<file path="config.mk">
export PLATFORM = ihp-sg13g2
export DESIGN_NAME = epmp_mem_seq
export DESIGN_NICKNAME = d
export VERILOG_FILES = /design/src/rtl/epmp_mem_seq.sv
export SDC_FILE = /design/constraint.sdc
export NUM_CORES = 1
export LEC_CHECK = 0
export ABC_AREA = 1
export CAP_MARGIN = 10
export CORE_MARGIN = 25
export CORE_UTILIZATION = 55
export CTS_BUF_LIST = sg13g2_buf_2 sg13g2_buf_4 sg13g2_buf_8
export CTS_CLUSTER_DIAMETER = 150
export DETAILED_ROUTE_END_ITERATION = 6
export DONT_BUFFER_PORTS = 1
export PLACE_DENSITY_LB_ADDON = 0.2
export RECOVER_POWER = 100
export SYNTH_ARGS = -nofsm -noshare
export SYNTH_HDL_FRONTEND = slang
export SYNTH_SLANG_ARGS = --single-unit
</file>
<file path="constraint.sdc">
create_clock -name clk -period 1 [get_ports clk]
set_input_delay 0.05 -clock clk [delete_from_list [all_inputs] [get_ports clk]]
set_output_delay 0.05 -clock clk [all_outputs]
set_load 0.05 [all_outputs]
</file>
<file path="src/rtl/epmp_mem_seq.sv">
// epmp_mem_seq: arbitrates a fetch unit and a data unit onto one memory port.
// Each access goes through IDLE -> LOAD -> ACCESS -> DONE.
// In LOAD the winner's address is driven to the MAR buses (IBH/IBL) and loaded.
// In ACCESS the block strobes mem_rd or mem_wr until mem_rdy or a timeout.
// In DONE it pulses done to the owner, with err set if the access timed out.
// Ports:
//   clk, rst_n              clock, async active-low reset
//   if_req/if_addr          fetch requester (always a read)
//   du_req/du_we/du_addr/du_wdata  data requester
//   if_gnt/du_gnt           grant pulse (LOAD)
//   if_done/du_done/err     completion pulse (DONE), err = timeout
//   rdata                   last successful read data
//   IBL/IBH/MAR_Load        MAR address buses and load strobe
//   mem_rd/mem_wr/mem_wdata/mem_rdata/mem_rdy  memory handshake
module epmp_mem_seq #(
   parameter int TIMEOUT = 15
) (
   input  logic        clk,
   input  logic        rst_n,
   input  logic        if_req,
   input  logic [15:0] if_addr,
   input  logic        du_req,
   input  logic        du_we,
   input  logic [15:0] du_addr,
   input  logic [7:0]  du_wdata,
   output logic        if_gnt,
   output logic        du_gnt,
   output logic        if_done,
   output logic        du_done,
   output logic        err,
   output logic [7:0]  rdata,
   output logic [7:0]  IBL,
   output logic [7:0]  IBH,
   output logic        MAR_Load,
   output logic        mem_rd,
   output logic        mem_wr,
   output logic [7:0]  mem_wdata,
   input  logic [7:0]  mem_rdata,
   input  logic        mem_rdy
);

   typedef enum logic [1:0] {S_IDLE, S_LOAD, S_ACCESS, S_DONE} state_t;

   // Value of the wait counter on the last ACCESS cycle allowed.
   localparam logic [7:0] CNT_LAST = 8'(TIMEOUT - 1);

   state_t      state_q, state_d;
   logic [15:0] addr_q, addr_d;
   logic        we_q, we_d;
   logic [7:0]  wdata_q, wdata_d;
   // Last grant doubles as the owner of the current access (1 = data unit).
   logic        own_du_q, own_du_d;
   logic [7:0]  cnt_q, cnt_d;
   logic        err_q, err_d;
   logic [7:0]  rdata_q, rdata_d;
   logic        pick_du;

   always_ff @(posedge clk or negedge rst_n) begin
      if (!rst_n) begin
         state_q  <= S_IDLE;
         addr_q   <= '0;
         we_q     <= 1'b0;
         wdata_q  <= '0;
         own_du_q <= 1'b1;   // fetch unit wins the first tie
         cnt_q    <= '0;
         err_q    <= 1'b0;
         rdata_q  <= '0;
      end else begin
         state_q  <= state_d;
         addr_q   <= addr_d;
         we_q     <= we_d;
         wdata_q  <= wdata_d;
         own_du_q <= own_du_d;
         cnt_q    <= cnt_d;
         err_q    <= err_d;
         rdata_q  <= rdata_d;
      end
   end

   always_comb begin
      state_d  = state_q;
      addr_d   = addr_q;
      we_d     = we_q;
      wdata_d  = wdata_q;
      own_du_d = own_du_q;
      cnt_d    = cnt_q;
      err_d    = err_q;
      rdata_d  = rdata_q;
      // Data unit wins alone, or on a tie when the fetch unit was granted last.
      pick_du  = du_req & (~if_req | ~own_du_q);
      unique case (state_q)
         S_IDLE: begin
            if (if_req || du_req) begin
               state_d  = S_LOAD;
               own_du_d = pick_du;
               addr_d   = pick_du ? du_addr : if_addr;
               we_d     = pick_du & du_we;
               wdata_d  = pick_du ? du_wdata : 8'h00;
            end
         end
         S_LOAD: begin
            state_d = S_ACCESS;
            cnt_d   = '0;
            err_d   = 1'b0;
         end
         S_ACCESS: begin
            cnt_d = cnt_q + 8'd1;
            // mem_rdy wins over a timeout landing on the same edge.
            if (mem_rdy) begin
               state_d = S_DONE;
               err_d   = 1'b0;
               if (!we_q) rdata_d = mem_rdata;
            end else if (cnt_q == CNT_LAST) begin
               state_d = S_DONE;
               err_d   = 1'b1;
            end
         end
         S_DONE: state_d = S_IDLE;
         default: state_d = S_IDLE;
      endcase
   end

   // Outputs are decoded from state and registered data only.
   assign MAR_Load  = (state_q == S_LOAD);
   assign IBH       = MAR_Load ? addr_q[15:8] : 8'h00;
   assign IBL       = MAR_Load ? addr_q[7:0]  : 8'h00;
   assign if_gnt    = MAR_Load & ~own_du_q;
   assign du_gnt    = MAR_Load & own_du_q;
   assign mem_rd    = (state_q == S_ACCESS) & ~we_q;
   assign mem_wr    = (state_q == S_ACCESS) & we_q;
   assign mem_wdata = mem_wr ? wdata_q : 8'h00;
   assign if_done   = (state_q == S_DONE) & ~own_du_q;
   assign du_done   = (state_q == S_DONE) & own_du_q;
   assign err       = (state_q == S_DONE) & err_q;
   assign rdata     = rdata_q;

endmodule

</file>
### Word level (Yosys, flattened, before mapping)

Index checks and enable logic that the tools add are counted.

| operators by class | value |
|---|---|
| reductions and logical operators | 7 |
| bitwise gates (word level) | 13 |
| eq/ne operators | 6 |
| multiplexer cells | 13 |
| add/subtract/negate cells | 1 |

Operators with widths:

| kind | number |
|---|---|
| 8-bit 2-to-1 mux | 4 |
| 16-bit 2-to-1 mux | 1 |
| 8-bit case mux with 2 select lines | 1 |
| 1-bit bitwise AND | 9 |
| 8-bit by 1-bit adder with 8-bit output, second input constant | 1 |
| 8-bit by 4-bit equality test with 1-bit output, second input constant | 1 |
| 2-bit case mux with 4 select lines | 1 |
| 2-bit 2-to-1 mux | 3 |
| 2-bit AND reduction | 3 |
| 2-bit equality test, second input constant | 2 |
| 3-bit inequality test, second input constant | 1 |
| 1-bit NOT | 3 |
| 3-bit AND reduction | 1 |
| 2-bit by 1-bit equality test with 1-bit output, second input constant | 1 |
| 2-bit logical NOT | 1 |
| 1-bit 2-to-1 mux | 2 |
| 2-bit inequality test, second input constant | 1 |
| 1-bit case mux with 2 select lines | 1 |
| 2-bit nonzero test | 1 |
| 1-bit logical OR | 1 |
| 1-bit OR | 1 |

| word-level totals | value |
|---|---|
| register bits after elaboration | 45 |
| output and inout bits | 40 |
| logic and storage cells | 48 |

### Logic depth before layout (Yosys ltp)

Gate-level depths: netlist of run 1.

| depth | value |
|---|---|
| depth after elaboration | 4 |
| mapped depth | 8 |
| gate-level depth less buffers | 8 |

### Least setup slack after synthesis of run 1

Ideal clock, no wire load.

| timing path | value |
|---|---|
| path kind | register -> output |
| start | register state_q[0] |
| end | output port IBH[6] |
| buffers on the path | 1 |
| arrival time | 1381 ps |
| path slack | -431 ps |
| cell stages (with the launch flop) | 6 |
| cells stage by stage | dfrbpq_1 -> inv_1 -> nor2_1 -> inv_1 -> buf_1 -> nor2b_1 |

| on the way | value |
|---|---|
| cells in the longest elaborated chain, start to end | 2 |

Ends and longest elaborated chain:

| what | line | source |
|---|---|---|
| start, declared | 47 | `state_t state_q, state_d;` |
| start signal, assigned | 69 | `state_q <= state_d;` |
| 2-bit by 1-bit equality test with 1-bit output | 124 | `assign MAR_Load = (state_q == S_LOAD);` |
| via MAR_Load | 34 | `output logic MAR_Load,` |
| 8-bit 2-to-1 mux | 125 | `assign IBH = MAR_Load ? addr_q[15:8] : 8'h00;` |
| end, declared | 33 | `output logic [7:0] IBH,` |

The timed path passes the listed nets, and every way through them passes these cells.

### Worst setup path in the final report of run 1

| timing path | value |
|---|---|
| start | register state_q[0] |
| end | register addr_q[13] |

| on the way | value |
|---|---|
| cells in the longest elaborated chain, start to end | 2 |

Ends and longest elaborated chain:

| what | line | source |
|---|---|---|
| 2-bit logical NOT | 91 | `unique case (state_q)` |
| 2-bit AND reduction (no source line) | n/a |  |
| end signal, assigned | 70 | `addr_q <= addr_d;` |
| end, declared | 48 | `logic [15:0] addr_q, addr_d;` |

No other way between the ends.
A chain may end at the register's enable or synchronous reset.

==> flow_metrics.tcl, run 1 <==
set metrics [dict create \
    globalplace.congestion 0.554 \
    violations "max-fanout violations, negative setup slack" \
    wl_um 15000 \
    setup_viol 47 \
    netlist_instances 238 \
    synth_top_area_frac 0.565 \
    worstPathMaxFanout 5 \
    post-place-ws_ns 0.0634 \
    fin_total_pwr_w 0.00863 \
    fmax_mhz 887 \
    drv_slew 0 \
    powerDensity_nw_per_um2 1410 \
    grt_pass1_vias 2153 \
    fin_ws_ns -0.127 \
    hold_violations 0 \
    yosysSeqAreaShare 0.565 \
    post-route-period-util 1.13 \
    rows 21 \
    viasPerCell 6.93 \
    diodes 0 \
    slew_headroom 0.748 \
    use_metal2 0.256 \
    syn_area_per_cell_um2 16.4 \
    status "finished, violations left" \
    grt_usage 0.0912 \
    fin_area_um2 6130 \
    fp.dieH_um 134 \
    routedWlPerCell_um 41.1 \
    clockBufferDepth 2 \
    synth_seq_cells 45 \
    hold_class "input pin to flop" \
    numClockSinks 45 \
    worst_slew_pin_slew_ns 0.632 \
    die_x_um 134 \
    clkLatencyLatePin_ns 0.24 \
    crit_family "simple AND/OR/NAND/NOR gates" \
    critPathBufInv 2 \
    synthFlopType "dfrbpq_1" \
    grt_pass1_wl_um 17300 \
    synth_cell_type_count 22 \
    critPathKind "flop to flop" \
    cp_slowest_stage_delay_ns 0.22 \
    cp-start-kind "flop" \
    placedInstanceArea_um2 4750 \
    p_leak_nw 113 \
    ant_nets 0 \
    slowest_stage "dfrbpq_2" \
    synth_area_um2 3900 \
    coreArea_um2 6630 \
    clk_pin_slew_ns 0.05 \
    ys_warn_count 1 \
    synth_largest_area_cell "dfrbpq_1" \
    layout.cells.non_filler 365 \
    nets 418 \
    worstPathRequired_ns 1.11 \
    drv_cap 0 \
    grt_max_degree 46 \
    metal3_usage 0.120 \
    drc 0 \
    dr.pass1.iters 5 \
    reg2reg_setup_slack_ns -0.13 \
    drt_iter0_drc 307 \
    synthTopCellsByArea "dfrbpq_1, nand2_1, nor2b_1" \
    overflow 0 \
    syn-num-nets 292 \
    place.port_buffers 0 \
    place_inst 288 \
    drv_fanout 1 \
    cts_max_level 3 \
    cp-end-kind "flop" \
    syn_to_final_growth_pct 57.0 \
    dpl.hpwl_um 7080 \
    antenna_found_initial 0 \
    skew_ns 0.0109 \
    numCtsBuffers 9 \
    ios 94 \
    rsz0062_at_grt "yes" \
    cts_tree "done" \
    min_period_ns 1.13 \
    cp_cell_sequence "nor2_2 > o21ai_1 > buf_2 > nor2_2 > buf_2 > nand2_1 > nand3_1" \
    peakVddDrop_mv 11.2 \
    die_area_um2 18000 \
    metal4_usage 0.00464 \
    tns_ns -2.77 \
    tap_cells 0 \
    busiest_layer "Metal2" \
    synth_commonest_cells "nand2_1, dfrbpq_1, nor2b_1, inv_1, nor2_1" \
    start_util 0.589 \
    layout-drive-gt1-share 0.329 \
    yosysMostFrequentCell "nand2_1" \
    vias 2529 \
    cp.arrival_ns 1.24 \
    cts-root-buf "buf_4" \
]
[per-layer routing]
metal | part of all wire | wire length [µm]
Metal2 | 0.52 | 7840
Metal3 | 0.38 | 5700
Metal4 | 0.097 | 1460
Metal5 | 0 | 0
[final timing paths]
path | start | end | cells past startpoint
max in group asynchronous | rst_n | addr_q[12]$_DFFE_PN0P_ | 1
max | state_q[0]$_DFFE_PN0P_ | addr_q[13]$_DFFE_PN0P_ | 7
max reg2reg | state_q[0]$_DFFE_PN0P_ | addr_q[13]$_DFFE_PN0P_ | 7
min in group asynchronous | rst_n | addr_q[5]$_DFFE_PN0P_ | 1
min reg2reg | rdata[7]$_DFFE_PN0P_ | rdata[7]$_DFFE_PN0P_ | 1
min | du_req | state_q[0]$_DFFE_PN0P_ | 2
[stage by stage]
stage                      util  hold slack, ns
after floorplan               -           0.147
after global placement    0.717           0.152
after detailed placement  0.717           0.154
after CTS                 0.867         -0.0623
after global routing      0.924          0.0137
final                     0.924          0.0169
[cells by family after synthesis]
logic type / after synthesis / synth area share
muxes: 8 / 0.0372
buffers and inverters: 28 / 0.0600
AOI/OAI and AO/OA: 31 / 0.0775
DFF: 45 / 0.565
and+or+nand+nor: 126 / 0.260
[registers in the layout, indices dropped and copies added, names as in the netlist]
name and count:
addr_q 16, cnt_q 8, err_q 1, own_du_q 1, rdata 8, state_q 2, wdata_q 8, we_q 1
[report_power, final]
part,switching (W),internal (W)
sequential,0.000349,0.00345
combinational,0.00226,0.00177
clock,0.000460,0.000341
total,0.00307,0.00556
[cell type report]
cell class,count,area [µm²]
flip-flops and latches,45,2210
clock inverters,3,16.3
repair buffers,122,1990
inverters,21,138
multi-input cells,165,1640
fillers,148,503
clock buffers,9,131
[cells in the final DEF (no fill, tap or decap), drive strengths merged, types with 9 or more instances in the layout]
master and n:
dfrbpq 45, o21ai 11, nor2 17, inv 24, a22oi 12, buf 81
nand3 9, dlygate4sd3 50, nand2 66, nor2b 26
[repair_timing]
item	in CTS	in global routing
pin swaps	4	6
hold buffers	49	2
endpoints found under the hold margin	78	47
setup endpoints to repair	27	62
cloned	0	0
gates resized for setup	6	53
setup buffers	4	12
Note: power is estimated with default switching activity, not from simulation.
==> inputs of run 2 (changes only) <==
CORE_ASPECT_RATIO = 0.7   (was not set)
PLACE_DENSITY = 0.84   (was not set)
PLACE_DENSITY_LB_ADDON = not set   (was 0.2)
==> flow_metrics.tcl, run 2 (synthesis gave the netlist of run 1 again) <==
set metrics [dict create \
    post-route-period-util 1.19 \
    reg2reg_setup_slack_ns -0.19 \
    rows 18 \
    place.port_buffers 0 \
    antenna_found_initial 0 \
    worstPathRequired_ns 1.11 \
    reg2reg_to "addr_q[6]$_DFFE_PN0P_" \
    cp_cell_sequence "buf_2 > nor2_2 > o21ai_1 > buf_2 > buf_8 > buf_16 > a22oi_1 > nand2_1" \
    worst_slew_pin_slew_ns 0.619 \
    worstPathMaxFanout 8 \
    wl_metal2_um 7720 \
    drv_fanout 1 \
    slew_headroom 0.753 \
    drv_cap 0 \
    clockBufferDepth 2 \
    metal3_usage 0.133 \
    numClockSinks 45 \
    start_util 0.575 \
    metal4_length_um 1910 \
    hold_class "input pin to flop" \
    status "finished, violations left" \
    final_common_cell "dlygate4sd3_1" \
    peakVddDrop_mv 12.0 \
    busiest_layer "Metal2" \
    layout-drive-gt1-share 0.373 \
    slowest_stage "dfrbpq_2" \
    wl_um 15700 \
    setup_viol 66 \
    routedWlPerCell_um 41.6 \
    min_period_ns 1.19 \
    hold_path_depth 2 \
    nets 427 \
    cp.arrival_ns 1.30 \
    ant_nets 0 \
    fmax_mhz 843 \
    diodes 0 \
    cp-end-kind "flop" \
    fin_ws_ns -0.187 \
    cp_slowest_stage_delay_ns 0.21 \
    utilization 0.957 \
    dpl.hpwl_um 7270 \
    hold_slack_ns -0.0109 \
    grt_max_degree 46 \
    grt_usage 0.0964 \
    hold_path.startpoint "du_req" \
    mostFrequentLayoutCells "dlygate4sd3_1, dfrbpq_1, nand2_1" \
    fp.dieH_um 120 \
    die_area_um2 18200 \
    cts-root-buf "buf_4" \
    dr.pass1.iters 5 \
    cts_tree "done" \
    overflow 0 \
    powerDensity_nw_per_um2 1420 \
    ios 94 \
    place_inst 286 \
    cpMostUsedCell "buf_2" \
    clk_pin_slew_ns 0.05 \
    reg2reg_from "state_q[0]$_DFFE_PN0P_" \
    largest_reg_flops 16 \
    hold_violations 1 \
    cts_max_level 3 \
    violations "negative hold slack, max-fanout violations, negative setup slack" \
    vias 2600 \
    critPathKind "flop to flop" \
    tap_cells 0 \
    metal3_wirelength_um 6040 \
    drc 0 \
    use_metal2 0.257 \
    die_x_um 151 \
    grt_pass1_vias 2331 \
    syn_to_final_growth_pct 66.5 \
    numCtsBuffers 9 \
    rsz0062_at_grt "yes" \
    crit_family "buffers and inverters" \
    p_leak_nw 120 \
    grt_pass1_wl_um 18500 \
    clkLatencyLatePin_ns 0.24 \
    drv_slew 0 \
    rr_worst_depth 8 \
    globalplace.congestion 0.571 \
    cp-start-kind "flop" \
    min_to "state_q[0]$_DFFE_PN0P_" \
    metal4_usage 0.0121 \
    viasPerCell 6.88 \
    skew_ns 0.00949 \
    drt_iter0_drc 380 \
    layout.cells.non_filler 378 \
    critPathBufInv 4 \
    coreArea_um2 6790 \
    regMostFlops "addr_q" \
]
==> run 2: cell types whose count changed in the layout (fill, tap and decap cells not counted), sizes merged <==
| cell | change |
|---|---|
| buf | +12 |
| dlygate4sd3 | +1 |
==> run 2: area by class of cell <==
class	count	area, µm²
inverter	21	147
fill	84	294
multi-input combinational	165	1690
clock inverter	3	16.3
clock buffer	13	167
sequential	45	2210
timing repair buffer	131	2270
==> run 2: worst max-delay path by stage <==
stage / to / depth (start not counted) / from
final: addr_q[6]$_DFFE_PN0P_ / 8 / state_q[0]$_DFFE_PN0P_
after CTS: mem_wdata[1] / 7 / state_q[0]$_DFFE_PN0P_
after global placement: wdata_q[4]$_DFFE_PN0P_ / 6 / state_q[1]$_DFFE_PN0P_
after global routing: addr_q[6]$_DFFE_PN0P_ / 8 / state_q[0]$_DFFE_PN0P_
after floorplan: rdata[0]$_DFFE_PN0P_ / 6 / state_q[1]$_DFFE_PN0P_
after detailed placement: wdata_q[5]$_DFFE_PN0P_ / 6 / state_q[1]$_DFFE_PN0P_
==> run 2: repair_timing <==
| action | CTS | global route |
|---|---|---|
| endpoints found under the setup margin | 40 | 73 |
| hold endpoints to repair | 79 | 46 |
| setup buffers | 12 | 20 |
| hold buffers | 50 | 2 |
| gates resized for setup | 10 | 75 |
| pin swaps | 7 | 31 |
==> run 2: through the flow <==
step	worst slack, ns	power (W)	hold WS [ns]	TNS (ns)	area [µm²]
after detailed placement	-0.00599	0.00680	0.156	-0.0140	4770
after global placement	0.0219	0.00673	0.153	0	4770
after global routing	-0.255	0.00949	-0.0166	-9.88	6500
after floorplan	-0.104	0.00578	0.147	-0.836	4030
final	-0.187	0.00923	-0.0109	-6.31	6500
after CTS	-0.0438	0.00795	-0.0643	-0.818	5920
==> run 2: report_power, final <==
part | internal (W) | switching, W
registers | 0.00345 | 0.000354
clock network | 0.000418 | 0.000484
logic | 0.00211 | 0.00241
total | 0.00598 | 0.00325
==> run 2: metal layers <==
layer	share of wire	vias up
Metal3	0.38	266
Metal4	0.12	12
Metal1	-	1077
Metal2	0.49	1245
Metal5	0.0036	-
==> inputs of run 3 (changes only) <==
--- a/config.mk
+++ b/config.mk
@@ -7,13 +7,13 @@
 export LEC_CHECK = 0
 export ABC_AREA = 1
+export BUFFER_PORTS_ARGS = -buffer_cell sg13g2_buf_1
 export CAP_MARGIN = 10
 export CORE_ASPECT_RATIO = 0.7
 export CORE_MARGIN = 25
-export CORE_UTILIZATION = 55
+export CORE_UTILIZATION = 51
 export CTS_BUF_LIST = sg13g2_buf_2 sg13g2_buf_4 sg13g2_buf_8
 export CTS_CLUSTER_DIAMETER = 150
 export DETAILED_ROUTE_END_ITERATION = 6
-export DONT_BUFFER_PORTS = 1
-export PLACE_DENSITY = 0.84
+export PLACE_DENSITY = 0.94
 export RECOVER_POWER = 100
 export SYNTH_ARGS = -nofsm -noshare
==> constraint.sdc (replaced) <==
create_clock -name clk -period 1 [get_ports clk]
set_input_delay 0.05 -clock clk [delete_from_list [all_inputs] [get_ports clk]]
set_output_delay 0.05 -clock clk [all_outputs]
set_load 0.005 [all_outputs]
==> flow_metrics.tcl, run 3 (synthesis gave the netlist of run 1 again) <==
set metrics [dict create \
    status "finished, violations left" \
    violations "negative setup slack" \
    drv_cap 0 \
    place.port_buffers 93 \
    cts_max_level 3 \
    seqPwrFrac 0.542 \
    fin_total_pwr_w 0.00691 \
    globalplace.congestion 0.595 \
    clk_pin_slew_ns 0.05 \
    routedWlPerCell_um 26.9 \
    internal_power_w 0.00511 \
    die_x_um 155 \
    nets 467 \
    largest_reg_flops 16 \
    slew_headroom 0.908 \
    hold_class "input pin to flop" \
    worstPathRequired_ns 0.95 \
    peakVddDrop_mv 10.9 \
    hold_slack_ns 0.0178 \
    placedInstanceArea_um2 4720 \
    vias 2288 \
    metal4_length_um 537 \
    regMostFlops "addr_q" \
    dpl.hpwl_um 7760 \
    antenna_found_initial 0 \
    worstPathMaxFanout 8 \
    rsz0062_at_grt "yes" \
    fp.dieH_um 123 \
    fillers 249 \
    metal3_wirelength_um 4790 \
    drv_fanout 0 \
    mostFrequentLayoutCells "buf_1, nand2_1, dfrbpq_1" \
    numClockSinks 45 \
    cp_slowest_stage_delay_ns 0.22 \
    clkPwrFrac 0.104 \
    worst_slew_pin_slew_ns 0.232 \
    p_leak_nw 137 \
    grt_usage 0.0733 \
    combPwrFrac 0.354 \
    dr.pass1.iters 4 \
    cp_cell_sequence "inv_4 > nor2_2 > inv_4 > nor2_2 > inv_4 > nor2b_2 > buf_2" \
    cts_tree "done" \
    hold_violations 0 \
    clockBufferDepth 2 \
    grt_pass1_wl_um 15500 \
    coreArea_um2 7050 \
    drv_slew 0 \
    rows 18 \
    syn_to_final_growth_pct 46.3 \
    ant_nets 0 \
    layout-drive-gt1-share 0.198 \
    drc 0 \
    grt_pass1_vias 2257 \
    post-place-ws_ns 0.0139 \
    ios 94 \
    critPathKind "flop to output pin" \
    clkLatencyLatePin_ns 0.23 \
    cpMostUsedCell "inv_4" \
    cp-end-kind "output pin" \
    cp-start-kind "flop" \
    slowest_stage "dfrbpq_2" \
    drt_iter0_drc 213 \
    cp.arrival_ns 0.96 \
    numCtsBuffers 9 \
    fin_area_um2 5710 \
    cts-root-buf "buf_4" \
    wl_um 11100 \
    p_sw_w 0.00180 \
    viasPerCell 5.53 \
    powerDensity_nw_per_um2 1210 \
    min_period_ns 1.01 \
    hold_path_depth 2 \
    setup_viol 1 \
    start_util 0.553 \
    overflow 0 \
    rr_worst_depth 8 \
    final_common_cell "buf_1" \
    post-route-period-util 1.01 \
    swShare 0.261 \
    fin_ws_ns -0.0128 \
    die_area_um2 19000 \
    diodes 0 \
    tap_cells 0 \
    wl_metal2_um 5800 \
    grt_max_degree 9 \
    fmax_mhz 987 \
    skew_ns 0.00819 \
]
## run 3: power by group through the flow
stage / combinational (W) / sequential, W / clock (W)
floorplan: 0.00113 / 0.00365 / 0
global placement: 0.00172 / 0.00370 / 0
detailed placement: 0.00179 / 0.00372 / 0
CTS: 0.00195 / 0.00371 / 0.000727
global route: 0.00266 / 0.00379 / 0.000799
finish: 0.00245 / 0.00374 / 0.000720
## run 3: path summary, 6_finish.rpt
path	start	to	slack [ns]
max in group asynchronous	rst_n	addr_q[14]$_DFFE_PN0P_	0.34
worst min-delay path	mem_rdata[0]	rdata[0]$_DFFE_PN0P_	0.02
worst max register to register	own_du_q$_DFFE_PN1P_	addr_q[7]$_DFFE_PN0P_	0.02
min in group asynchronous	rst_n	cnt_q[2]$_DFFE_PN0P_	0.25
worst max-delay path	state_q[1]$_DFFE_PN0P_	mem_wdata[3]	-0.01
worst min register to register	wdata_q[7]$_DFFE_PN0P_	wdata_q[7]$_DFFE_PN0P_	0.30
## run 3: critical path: cells and delay by family (launching register included)
kind,cells,cell delay (ns)
buffers and inverters,4,0.25
flip-flops,1,0.22
AND/OR/NAND/NOR,3,0.24
## run 3: cell type report
type,instances,area (µm²),area share
Sequential cell,45,2210,0.387
Clock buffer,9,131,0.0229
Clock inverter,3,16.3,0.00286
Multi-Input combinational cell,165,1540,0.270
Timing Repair Buffer,171,1670,0.292
Inverter,21,142,0.0248
## run 3: stage by stage
| step | std cells | utilization | setup TNS [ns] |
|---|---|---|---|
| floorplan | 238 | - | 0 |
| global placement | 354 | 0.669 | 0 |
| detailed placement | 354 | 0.669 | 0 |
| CTS | 393 | 0.754 | 0 |
| global route | 414 | 0.809 | -1.10 |
| finish | 414 | 0.809 | -0.0128 |
## run 3: per-layer routing
metal   vias up  GRT usage  part of all wire
Metal3      100      0.122              0.43
Metal1     1153          -                 -
Metal4        0          0             0.048
Metal2     1035      0.177              0.52
Metal5        -          0                 0
## run 3: what timing repair did
item,in CTS,in global routing
hold endpoints to repair,22,4
pin swaps,1,5
gates resized for setup,15,55
setup buffers,4,18
setup endpoints to repair,29,58
hold buffers,23,4
